File: config.mk
export PLATFORM = asap7
export DESIGN_NAME = crc_serial_engine
export DESIGN_NICKNAME = d
export VERILOG_FILES = /design/src/rtl/crc_serial_engine.sv
export SDC_FILE = /design/constraint.sdc
export NUM_CORES = 1
export LEC_CHECK = 0
export BUFFER_PORTS_ARGS = -buffer_cell BUFx4_ASAP7_75t_R
export CORE_MARGIN = 1
export CORE_UTILIZATION = 28
export CORNER = WC
export DETAILED_ROUTE_END_ITERATION = 10
export PLACE_DENSITY_LB_ADDON = 0.1
export SETUP_SLACK_MARGIN = 2.0
export SYNTH_ARGS = -nofsm -noshare
export SYNTH_HDL_FRONTEND = slang
export SYNTH_SLANG_ARGS = --single-unit
File: constraint.sdc
# times in ps, capacitances in fF
create_clock -name clk -period 460 [get_ports clk]
set_input_delay 46 -clock clk [delete_from_list [all_inputs] [get_ports clk]]
set_output_delay 46 -clock clk [all_outputs]
set_load 2 [all_outputs]
File: src/rtl/crc_serial_engine.sv
// rtl/crc_serial_engine.sv - serial CRC engine: pass-through, then append or check with one of two polynomials
module crc_serial_engine #(
    parameter int             W_A    = 5,
    parameter logic [W_A-1:0] POLY_A = 5'b00101,
    parameter logic [W_A-1:0] RES_A  = 5'b01100,
    parameter int             W_B    = 16,
    parameter logic [W_B-1:0] POLY_B = 16'h8005,
    parameter logic [W_B-1:0] RES_B  = 16'h800D
) (
    input  logic clk,
    input  logic rst_L,
    input  logic clear,
    input  logic start,
    input  logic sel,
    input  logic mode,
    input  logic inb,
    input  logic recving,
    input  logic pause_out,
    output logic pause_in,
    output logic outb,
    output logic sending,
    output logic done,
    output logic crc_ok,
    output logic crc_err
);
    localparam int CW = $clog2(W_B + 1);
    localparam logic [W_B-1:0] MASK_A  = ~({W_B{1'b1}} << W_A);
    localparam logic [W_B-1:0] POLY_AX = W_B'(POLY_A);
    localparam logic [W_B-1:0] RES_AX  = W_B'(RES_A);

    typedef enum logic [1:0] {IDLE, CALC, APPEND, CHECK} state_t;

    state_t         state;
    logic [W_B-1:0] crc;
    logic [CW-1:0]  cnt;
    logic           sel_q;
    logic           mode_q;

    logic [W_B-1:0] mask;
    logic [W_B-1:0] poly;
    logic [W_B-1:0] res;
    logic [W_B-1:0] top;
    logic [W_B-1:0] crc_nxt;
    logic [CW-1:0]  wlast;
    logic           fb;
    logic           app_bit;
    logic           last_bit;

    // The one-hot "top" marks the active MSB, so bit picks are reductions rather than variable indexing.
    always_comb begin
        mask     = sel_q ? {W_B{1'b1}} : MASK_A;
        poly     = sel_q ? POLY_B : POLY_AX;
        res      = sel_q ? RES_B : RES_AX;
        wlast    = sel_q ? CW'(W_B - 1) : CW'(W_A - 1);
        top      = mask & ~(mask >> 1);
        fb       = inb ^ (|(crc & top));
        crc_nxt  = ((crc << 1) ^ (fb ? poly : '0)) & mask;
        app_bit  = ~(|(crc & (top >> cnt)));
        last_bit = (state == APPEND) && !pause_out && (cnt == wlast);
    end

    always_ff @(posedge clk or negedge rst_L) begin
        if (!rst_L) begin
            state   <= IDLE;
            crc     <= '1;
            cnt     <= '0;
            sel_q   <= 1'b0;
            mode_q  <= 1'b0;
            crc_ok  <= 1'b0;
            crc_err <= 1'b0;
        end else if (clear) begin
            state   <= IDLE;
            crc     <= '1;
            cnt     <= '0;
            crc_ok  <= 1'b0;
            crc_err <= 1'b0;
        end else begin
            case (state)
                IDLE: begin
                    if (start) begin
                        sel_q   <= sel;
                        mode_q  <= mode;
                        crc     <= sel ? {W_B{1'b1}} : MASK_A;
                        crc_ok  <= 1'b0;
                        crc_err <= 1'b0;
                        state   <= CALC;
                    end
                end
                CALC: begin
                    if (recving) begin
                        if (!pause_out) begin
                            crc <= crc_nxt;
                        end
                    end else begin
                        cnt   <= '0;
                        state <= mode_q ? CHECK : APPEND;
                    end
                end
                APPEND: begin
                    if (!pause_out) begin
                        if (cnt == wlast) begin
                            state <= IDLE;
                        end else begin
                            cnt <= cnt + 1'b1;
                        end
                    end
                end
                CHECK: begin
                    crc_ok  <= (crc == res);
                    crc_err <= (crc != res);
                    state   <= IDLE;
                end
                default: state <= IDLE;
            endcase
        end
    end

    assign outb     = (state == APPEND) ? app_bit : ((state == CHECK) ? 1'b0 : inb);
    assign sending  = ((state == CALC) && recving) || (state == APPEND);
    assign pause_in = (state == APPEND);
    assign done     = !clear && ((state == CHECK) || last_bit);
endmodule
* Word-level counts from Yosys, hierarchy flattened
Cells that the tools add are included.
** Word-level totals
- Flip-flop bits (word level) :: 27
- Output and inout bits :: 6
** Operators by class
- Add/subtract/negate cells :: 1
- Eq/ne operators :: 13
- Shifts and indexed selects :: 1
- Mux-type cells :: 30
- Bitwise logic cells :: 9
- Reductions and logical operators :: 19
** Operator list (count)
- 16-bit two-way mux :: 9
- 16-bit bitwise AND :: 4
- 16-bit case mux with 2 select lines :: 1
- 16-bit OR reduction :: 2
- 5-bit two-way mux :: 4
- 3-bit != test (second input constant) :: 6
- 16-bit == test :: 1
- 16-bit != test :: 1
- 15-bit NOT with 16-bit output :: 1
- 16-bit by 5-bit right shift with 16-bit output :: 1
- 16-bit XOR :: 1
- 4-bit AND reduction :: 3
- 2-bit two-way mux :: 5
- 5-bit case mux with 2 select lines :: 1
- 3-bit nonzero test :: 3
- 2-bit case mux with 4 select lines :: 1
- 1-bit two-way mux :: 6
- 5-bit by 1-bit adder with 5-bit output (second input constant) :: 1
- 5-bit by 4-bit == test with 1-bit output :: 1
- 2-bit == test (second input constant) :: 2
- 1-bit logical AND :: 4
- 4-bit two-way mux :: 1
- 1-bit case mux with 2 select lines :: 2
- 3-bit by 2-bit != test with 1-bit output (second input constant) :: 1
- 8 further kinds :: 11

* Logic depth before layout (Yosys ltp)
Gate-level depths: netlist of run 1.
- Word-level depth :: 13
- Mapped depth :: 7
- Gate-level depth less buffers :: 6

* Least setup slack after synthesis of run 1
OpenSTA, ideal clock, no wires.
- Path kind :: register to output
- Start point :: register cnt[2]
- End point :: output port outb
- Arrival :: 385.5 ps
- Required time :: 414.0 ps
- Slack :: 28.5 ps
- Cell stages (with the launch flop) :: 8
- Cells stage by stage :: DFFASRHQNx1 > INVx3 > BUFx6f > OR3x1 > OA21x2 > OA21x2 > OA211x2 > OA21x2
** Between the ends
- Longest elaborated chain between the ends :: 5
** Ends and longest elaborated chain
- from (decl) :: line 35 : logic [CW-1:0] cnt;
- from (signal assigned) :: line 104 : cnt <= cnt + 1'b1;
- 16-bit by 5-bit right shift with 16-bit output :: line 58 : app_bit = ~(|(crc & (top >> cnt)));
- 16-bit bitwise AND :: line 58
- 16-bit OR reduction :: line 58
- 1-bit NOT :: line 58
- 1-bit two-way mux :: line 118 : assign outb = (state == APPEND) ? app_bit : ((state == CHECK) ? 1'b0 : inb);
- to (decl) :: line 20 : output logic outb,
Every way passes these cells.

* Final worst setup path of run 1
- Start point :: register cnt[0]
- End point :: output port outb
Same word-level chain as after synthesis.

==> run summary, run 1 <==
outcome: finished, violations left
failing checks: negative setup slack
Area growth syn-to-layout: 29.3%
Max transition margin: 59.3%
critical path's slowest cell: DFFASRHQNx1
Mapped Area: 25.7 µm²
Leakage: 382 nW
Compound-Gate Fraction of Synth Area: 30.8%
final cell utilization of the core: 36.9%
largest family of logic cells by synthesized area: compound AO/OA/AOI/OAI gates
max-cap violations: 0
Critical Path Sink Type: output pin
GRT Util Overall: 5.58%
DR pass1 iterations: 2
Worst VDD drop: 1.11 mV
TritonCTS Sinks: 27
pin count of the biggest net entering global routing: 18
RSZ-0062 raised after global routing: yes
adder-cell share of the synthesized area: 0%
initial core utilization: 28.5%
Yosys cell types: 35
CP max FO: 6
XOR/XNOR Fraction of Synth Area: 1.87%
Vias/cell: 6.19
Worst Path Required: 414 ps
Routed Antenna Nets: 0
Congestion Overflow GR: 0
Max stage delay on crit path: 128 ps
Pins Over Slew Limit: 0
post-synthesis sequential area ratio: 39.8%
Final min period: 550 ps
HPWL Detailed: 435 µm
PwrDens: 3720 nW/µm²
Die Span Y: 11.6 µm
clock latency on the worst-skew pair: 79 ps
CTS tree: built
fin area: 33.3 µm²
number of synthesized register bits: 27
final WL: 596 µm
critical path type: flip-flop to output pin
Simple-Gate Fraction of Synth Area: 20.7%
number of global-route vias before repair: 1,929
CTS Buffer Depth: 2
H-tree levels: 1
skew final: 8.01 ps
setup_tns: -133 ps
Final Worst Setup Slack: -89.5 ps
die footprint: 134 µm²
WP data arrival: 504 ps
commonest cells after routing, fill and taps aside: BUFx2, DFFASRHQNx1, TIEHIx1
Final nets: 276
Ant. Diodes: 0
fraction of final layout cells sized beyond drive strength 1: 39.5%
Wirelength per Cell: 1.77 µm
Max Freq: 1.82 GHz
Post-DP Area: 31.8 µm²
clock transition at the registers of the reported paths: 76 ps
Die X: 11.6 µm
CTS root buffer: BUFx2
detailed-route DRC error count: 0
Tcrit/Tclk final: 119%
final setup fails: 2
final hold viol count: 0
commonest non-fill, non-tap cell in the layout: BUFx2
Worst-Margin Slew: 130 ps
Critical Path, Cell by Cell: INVx2 > BUFx3 > OR4x1 > AO21x1 > AND4x1 > OA211x2 > OA21x2 > BUFx6f
initial DRC count: 26
first-pass GRT wire length: 961 µm
Syn Area/Cell: 0.138 µm²
input/output buffers: 14
total number of yosys warnings: 1
gpl congestion: 0.508
row count: 35
total vias in the final route: 2,079
TritonCTS Buffers: 3
crit path launch type: flip-flop
number of top-level pins: 15
core box area: 90.3 µm²
Synth Instances: 187
Hold Path Class: input port to flip-flop
## layout make-up
| type | count | area [µm²] |
|---|---|---|
| Inverter | 18 | 0.831 |
| Timing Repair Buffer | 58 | 4.99 |
| Multi-Input combinational cell | 132 | 13.7 |
| Tie cell | 27 | 1.18 |
| Fill cell | 472 | 57.0 |
| Tap cell | 70 | 2.04 |
| Sequential cell | 27 | 10.2 |
| Clock buffer | 4 | 0.292 |
## kinds of logic (layout without fill, tap and decap cells)
| family | count (synthesis) | in the layout |
|---|---|---|
| flip-flops | 27 | 27 |
| XOR/XNOR | 3 | 3 |
| AO/OA/AOI/OAI | 74 | 74 |
| buffers and inverters | 27 | 80 |
| AND/OR/NAND/NOR | 55 | 55 |
| other | 1 | 27 |
## worst max-delay path: cells and delay by family, from the launching register on
kind / cells / cell delay, ps
and+or+nand+nor: 2 / 79
buffers and inverters: 3 / 99
AOI/OAI and AO/OA: 3 / 120
DFF: 1 / 128
## worst paths after layout
path                            endpoint  cells past startpoint   start  slack, ps
worst max-delay path                outb                      8  cnt[0]        -90
worst min-delay path              crc[0]                      3     inb         19
worst min register to register    cnt[4]                      1  cnt[4]         92
worst max register to register    cnt[3]                      8   sel_q         24
min in group asynchronous         crc[0]                      3   rst_L         20
max in group asynchronous         cnt[2]                      4   rst_L        340
## state kept, by name, summed over array words and instances, names as in the netlist
name     count
crc         16
cnt          5
crc_err      1
mode_q       1
sel_q        1
state        2
crc_ok       1
## stage by stage
| stage | setup WS (ps) | power, W | instances | hold WS, ps |
|---|---|---|---|---|
| 3_5_place_dp | -9.71 | 0.0000976 | 319 | 76.8 |
| 3_3_place_gp | -8.48 | 0.0000978 | 319 | 76.4 |
| 4_1_cts | -93.2 | 0.000125 | 335 | 17.5 |
| 6_report | -89.5 | 0.000124 | 336 | 19.0 |
| 2_1_floorplan | 28.5 | 0.0000852 | 213 | 3.16 |
| 5_1_grt | -109 | 0.000129 | 336 | 16.0 |
## what timing repair did
action / in CTS / in global routing
pin swaps: 6 / 2
hold endpoints to repair: 30 / 0
setup buffers: 5 / 1
hold buffers: 7 / 0
setup endpoints to repair: 2 / 3
resized for setup: 4 / 0
## report_power, final
| group | internal, W | switching [W] |
|---|---|---|
| combinational | 0.0000241 | 0.0000235 |
| sequential | 0.0000483 | 0.00000347 |
| clock | 0.00000695 | 0.0000171 |
## synth_stat cells (all sizes together)
library cell | n | share of area, %
DFFASRHQN | 27 | 40
AO21 | 26 | 8.9
AOI21 | 18 | 8.2
INV | 18 | 3.2
OA21 | 16 | 6.3
AND2 | 11 | 3.7
AND3 | 11 | 3.7
BUF | 9 | 3.5
AND4 | 7 | 2.9
NOR2 | 7 | 2.6
OR4 | 6 | 2.4
AOI22 | 5 | 2.8
OR3 | 4 | 1.4
OA211 | 3 | 1.4
OR5 | 3 | 1.4
AO221 | 2 | 1.1
NAND2 | 2 | 0.68
OAI21 | 2 | 0.91
OR2 | 2 | 0.79
XNOR2 | 2 | 1.2
AND5 | 1 | 0.45
NOR3 | 1 | 0.62
OA22 | 1 | 0.57
OAI22 | 1 | 0.57
TIEHI | 1 | 0.17
XOR2 | 1 | 0.62
## routing by layer
layer  GRT usage (%)  vias up  routed length, µm
M1                 -      805                  -
M2              14.3     1183                281
M3              10.8       81                278
M4              1.04       10                 25
M5              1.05        0                 11
M6                 0        0                  0
M7                 0        -                  0
No activity file was read; power rests on OpenSTA's default activity.
==> run 2: changes to the inputs <==
==> constraint.sdc (replaced) <==
# times in ps, capacitances in fF
create_clock -name clk -period 525 [get_ports clk]
set_input_delay 52.5 -clock clk [delete_from_list [all_inputs] [get_ports clk]]
set_output_delay 52.5 -clock clk [all_outputs]
set_load 2 [all_outputs]
==> run 2 against run 1 <==
The run still ends with negative setup slack unresolved. Critical path depth down 1. Worst setup slack improved by 63 ps. Core utilization down 1.5 points. First-iteration DRC count rose by 81%. Via count fell by 6.1%. Power shrank 16%. Clock-buffer cell count did not move. Critical path type unchanged. Critical endpoint unchanged.
==> run summary, run 2 (same netlist as run 1, synthesis figures left out) <==
outcome: finished, violations left
failing checks: negative setup slack
combinational power share: 35.5%
Vias/cell: 6.12
fillcell total: 469
Final Worst Setup Slack: -26.6 ps
PwrDens: 3250 nW/µm²
Worst Path Required: 473 ps
CTS Buffer Depth: 2
Post-DP Area: 30.4 µm²
max-cap violations: 0
WP data arrival: 499 ps
crit path launch type: flip-flop
Die Span Y: 11.6 µm
worst hold path depth: 3
GRT Util Overall: 5.29%
Critical Path Sink Type: output pin
initial core utilization: 28.5%
max reg flops: 16
final setup fails: 1
commonest cells after routing, fill and taps aside: DFFASRHQNx1, TIEHIx1, AO21x1
critical path type: flip-flop to output pin
CTS root buffer: BUFx2
WL M2: 275 µm
Area growth syn-to-layout: 24.1%
Top reg by flops: crc
minimum setup slack after placement: 33.5 ps
Worst VDD drop: 0.887 mV
final WL: 570 µm
critical path's slowest cell: DFFASRHQNx1
fraction of final layout cells sized beyond drive strength 1: 35.3%
core box area: 90.3 µm²
CTS tree: built
Max stage delay on crit path: 125 ps
Worst-Margin Slew: 140 ps
input/output buffers: 14
routed wl M4: 15 µm
clock latency on the worst-skew pair: 78 ps
Final min period: 552 ps
Leakage: 352 nW
first-pass GRT wire length: 910 µm
clock share of power: 20.0%
switching part of the total: 35.8%
TritonCTS Buffers: 3
Pins Over Slew Limit: 0
most frequent CP cell: OA21x2
number of global-route vias before repair: 1,826
TritonCTS Sinks: 27
switching power: 0.0000372 W
DR pass1 iterations: 4
Max Freq: 1.81 GHz
Int Pwr: 0.0000663 W
Max transition margin: 56.4%
final hold viol count: 0
total vias in the final route: 1,953
die footprint: 134 µm²
M3 usage: 10.5%
Hold Path Class: input port to flip-flop
Die X: 11.6 µm
initial DRC count: 47
Wirelength per Cell: 1.79 µm
Congestion Overflow GR: 0
M4 global-route usage: 1.01%
most used routing layer: M2
Ant. Diodes: 0
M3 wire length: 267 µm
CP max FO: 8
skew final: 8.18 ps
fin area: 31.9 µm²
number of top-level pins: 15
Flop pwr share: 44.6%
Tcrit/Tclk final: 105%
gpl congestion: 0.498
Top Registers: crc x16, cnt x5, state x2
RSZ-0062 raised after global routing: yes
Routed Antenna Nets: 0
pin count of the biggest net entering global routing: 28
Final nets: 259
Critical Path, Cell by Cell: INVx2 > OR5x2 > AO21x1 > OA21x2 > OA211x2 > OA21x2 > BUFx6f
worst reg2reg path depth: 8
clock transition at the registers of the reported paths: 73 ps
H-tree levels: 1
row count: 35
grt M2 use: 13.3%
detailed-route DRC error count: 0
HPWL Detailed: 417 µm
## run 2: cell types whose count changed in the layout (fill, tap and decap cells not counted), sizes merged
| cell | change |
|---|---|
| BUF | -17 |
## run 2: through the flow
step | total power, W | cells | utilization [%] | TNS, ps | hold WS (ps)
after global routing | 0.000109 | 319 | 35.4 | -43.1 | 5.93
after floorplan | 0.0000747 | 213 | - | 0 | 9.66
after CTS | 0.000104 | 315 | 35.0 | -29.9 | 2.15
after global placement | 0.0000826 | 300 | 33.6 | 0 | 84.1
final | 0.000104 | 319 | 35.4 | -26.6 | 11.1
after detailed placement | 0.0000826 | 300 | 33.6 | 0 | 83.9
## run 2: what timing repair did
item	CTS	global route
setup buffers	9	1
hold buffers	2	3
resized for setup	4	4
pin swaps	6	3
setup endpoints to repair	1	2
hold endpoints to repair	18	5
gates cloned	0	0
## run 2: path summary, 6_finish.rpt
path / slack, ps / endpoint / from
worst min-delay path: 11 / state[1] / clear
worst max register to register: 79 / crc[15] / sel_q
min in group asynchronous: 25 / crc_err / rst_L
worst min register to register: 90 / crc[10] / crc[10]
max in group asynchronous: 419 / crc[5] / rst_L
worst max-delay path: -27 / outb / cnt[0]
## run 2: power groups by stage
stage,registers [W],logic (W),clock network [W]
floorplan,0.0000476,0.0000271,0
global placement,0.0000478,0.0000348,0
detailed placement,0.0000478,0.0000348,0
CTS,0.0000464,0.0000364,0.0000215
global route,0.0000467,0.0000390,0.0000229
finish,0.0000463,0.0000368,0.0000207
## run 2: area by class of cell
| class | instances | area, µm² | area share, % |
|---|---|---|---|
| tap | 70 | 2.04 | 6.39 |
| clock buffer | 4 | 0.292 | 0.913 |
| tie | 27 | 1.18 | 3.70 |
| inverter | 18 | 0.831 | 2.60 |
| timing repair buffer | 41 | 3.65 | 11.4 |
| sequential | 27 | 10.2 | 32.0 |
| multi-input combinational | 132 | 13.7 | 42.9 |
## run 2: worst max-delay path, delay by kind of cell, from the launching register on
| family | cells | cell delay [ps] |
|---|---|---|
| buffers and inverters | 2 | 66 |
| AOI/OAI and AO/OA | 4 | 153 |
| DFF | 1 | 125 |
| and+or+nand+nor | 1 | 77 |
## run 2: routing by layer
layer,vias up,part of all wire (%)
M1,771,-
M2,1123,48
M3,46,47
M4,13,2.6
M5,0,2.1
M6,0,0
M7,-,0
==> run 3: changes to the inputs <==
--- a/config.mk
+++ b/config.mk
@@ -10,8 +10,7 @@
 export CORE_UTILIZATION = 28
 export CORNER = WC
 export DETAILED_ROUTE_END_ITERATION = 10
-export PLACE_DENSITY_LB_ADDON = 0.1
-export SETUP_SLACK_MARGIN = 2.0
+export PLACE_DENSITY = 0.46
 export SYNTH_ARGS = -nofsm -noshare
 export SYNTH_HDL_FRONTEND = slang
 export SYNTH_SLANG_ARGS = --single-unit
==> run 3 against run 2 <==
The flow still finishes with violations (negative setup slack). Flip-flop and latch count unchanged. Global-route usage is 0.15 points higher. Worst setup slack got worse by 16 ps. Combinational power grew 4%. Sequential share of layout area fell by 0.25 points. Via count rose by 3.4%. Worst hold slack better by 7.2 ps. Maximum frequency down 2.8%. Cell area grew 0.78%. First-iteration DRC count fell by 17%. Largest cell class unchanged.
==> run summary, run 3 (same netlist as run 1, synthesis figures left out) <==
Die Span Y: 11.6 µm
TritonCTS Sinks: 27
Top reg by flops: crc
number of global-route vias before repair: 1,901
RSZ-0062 raised after global routing: yes
DP Cell Count: 299
failing checks: negative setup slack
Congestion Overflow GR: 0
Worst Path Required: 473 ps
outcome: finished, violations left
Leakage: 359 nW
Top Registers: crc x16, cnt x5, state x2
clock latency on the worst-skew pair: 85 ps
minimum setup slack after placement: 41.4 ps
CTS root buffer: BUFx2
die footprint: 134 µm²
Max transition margin: 55.7%
crit path from: sel_q
crit path launch type: flip-flop
setup_tns: -67.7 ps
Post-DP Area: 30.3 µm²
CTS Buffer Depth: 2
HPWL Detailed: 417 µm
H-tree levels: 1
Worst VDD drop: 0.976 mV
WL M2: 271 µm
number of top-level pins: 15
Ant. Diodes: 0
detailed-route DRC error count: 0
Area growth syn-to-layout: 25.1%
GRT Util Overall: 5.45%
commonest cells after routing, fill and taps aside: DFFASRHQNx1, TIEHIx1, AO21x1
initial DRC count: 39
clock transition at the registers of the reported paths: 90 ps
Critical Path Sink Type: output pin
CTS tree: built
Final Worst Setup Slack: -42.3 ps
fin area: 32.2 µm²
Die X: 11.6 µm
max reg flops: 16
Worst-Margin Slew: 142 ps
routed wl M4: 23 µm
Pins Over Slew Limit: 0
fraction of final layout cells sized beyond drive strength 1: 36.0%
final setup fails: 2
Layout Cells excl Fill: 320
PwrDens: 3370 nW/µm²
R2R setup slack: 44 ps
critical path type: flip-flop to output pin
Routed Antenna Nets: 0
WP data arrival: 515 ps
TritonCTS Buffers: 3
initial core utilization: 28.5%
max-cap violations: 0
DR pass1 iterations: 3
total vias in the final route: 2,019
skew final: 11.7 ps
Max Freq: 1.76 GHz
M3 wire length: 277 µm
gpl congestion: 0.522
Final nets: 260
pin count of the biggest net entering global routing: 18
fillcell total: 480
Tcrit/Tclk final: 108%
Hold Path Class: input port to asynchronous set/reset pin
hold_ws: 18.3 ps
core box area: 90.3 µm²
CP max FO: 8
row count: 35
Final min period: 567 ps
Vias/cell: 6.31
input/output buffers: 14
Wirelength per Cell: 1.82 µm
final hold viol count: 0
first-pass GRT wire length: 947 µm
final WL: 582 µm
FF-to-FF Start: cnt[1]
run 3: what timing repair did:
| item | 4_1_cts | 5_1_grt |
|---|---|---|
| gates cloned | 0 | 0 |
| setup buffers | 9 | 0 |
| endpoints found under the setup margin | 2 | 2 |
| pin swaps | 4 | 0 |
| hold buffers | 8 | 0 |
| endpoints found under the hold margin | 30 | 0 |
| gates resized for setup | 7 | 0 |
run 3: critical path, stage by stage (launching register included):
cell and delay (ps):
DFFASRHQNx1 130, BUFx6f 45, OR5x1 73, AO21x1 35, OA21x2 26, OA211x2 53
OA21x2 39, BUFx6f 27
run 3: final cells by class:
type	instances	area, µm²	area share [%]
multi-input combinational	132	13.7	42.6
sequential	27	10.2	31.8
timing repair buffer	42	3.83	11.9
tap	70	2.04	6.34
tie	27	1.18	3.67
inverter	18	0.846	2.63
clock buffer	3	0.219	0.679
clock inverter	1	0.117	0.362
run 3: per-stage QoR:
| step | utilization (%) | power (W) |
|---|---|---|
| 6_report | 35.6 | 0.000108 |
| 5_1_grt | 35.6 | 0.000113 |
| 4_1_cts | 35.6 | 0.000109 |
| 3_5_place_dp | 33.6 | 0.0000833 |
| 3_3_place_gp | 33.6 | 0.0000834 |
| 2_1_floorplan | - | 0.0000747 |
run 3: per-layer routing:
| metal | share of wire (%) | vias to the layer above | global-route usage [%] |
|---|---|---|---|
| M3 | 48 | 58 | 10.5 |
| M2 | 47 | 1178 | 13.8 |
| M6 | 0 | 0 | 0 |
| M1 | - | 773 | - |
| M5 | 1.7 | 0 | 0.924 |
| M4 | 4.0 | 10 | 1.40 |
| M7 | 0 | - | 0 |
run 3: final timing paths:
| path | end | cells past startpoint |
|---|---|---|
| worst max-delay path | outb | 7 |
| worst min-delay path | crc[15] | 3 |
| worst max register to register | cnt[3] | 9 |
| worst min register to register | crc[10] | 1 |
| max in group asynchronous | cnt[1] | 4 |
| min in group clk | sel_q | 3 |
run 3: where the power goes:
part / leakage, nW / internal, W / switching [W]
registers: 69.1 / 0.0000423 / 0.00000424
clock network: 4.95 / 0.00000602 / 0.0000176
logic: 285 / 0.0000191 / 0.0000188
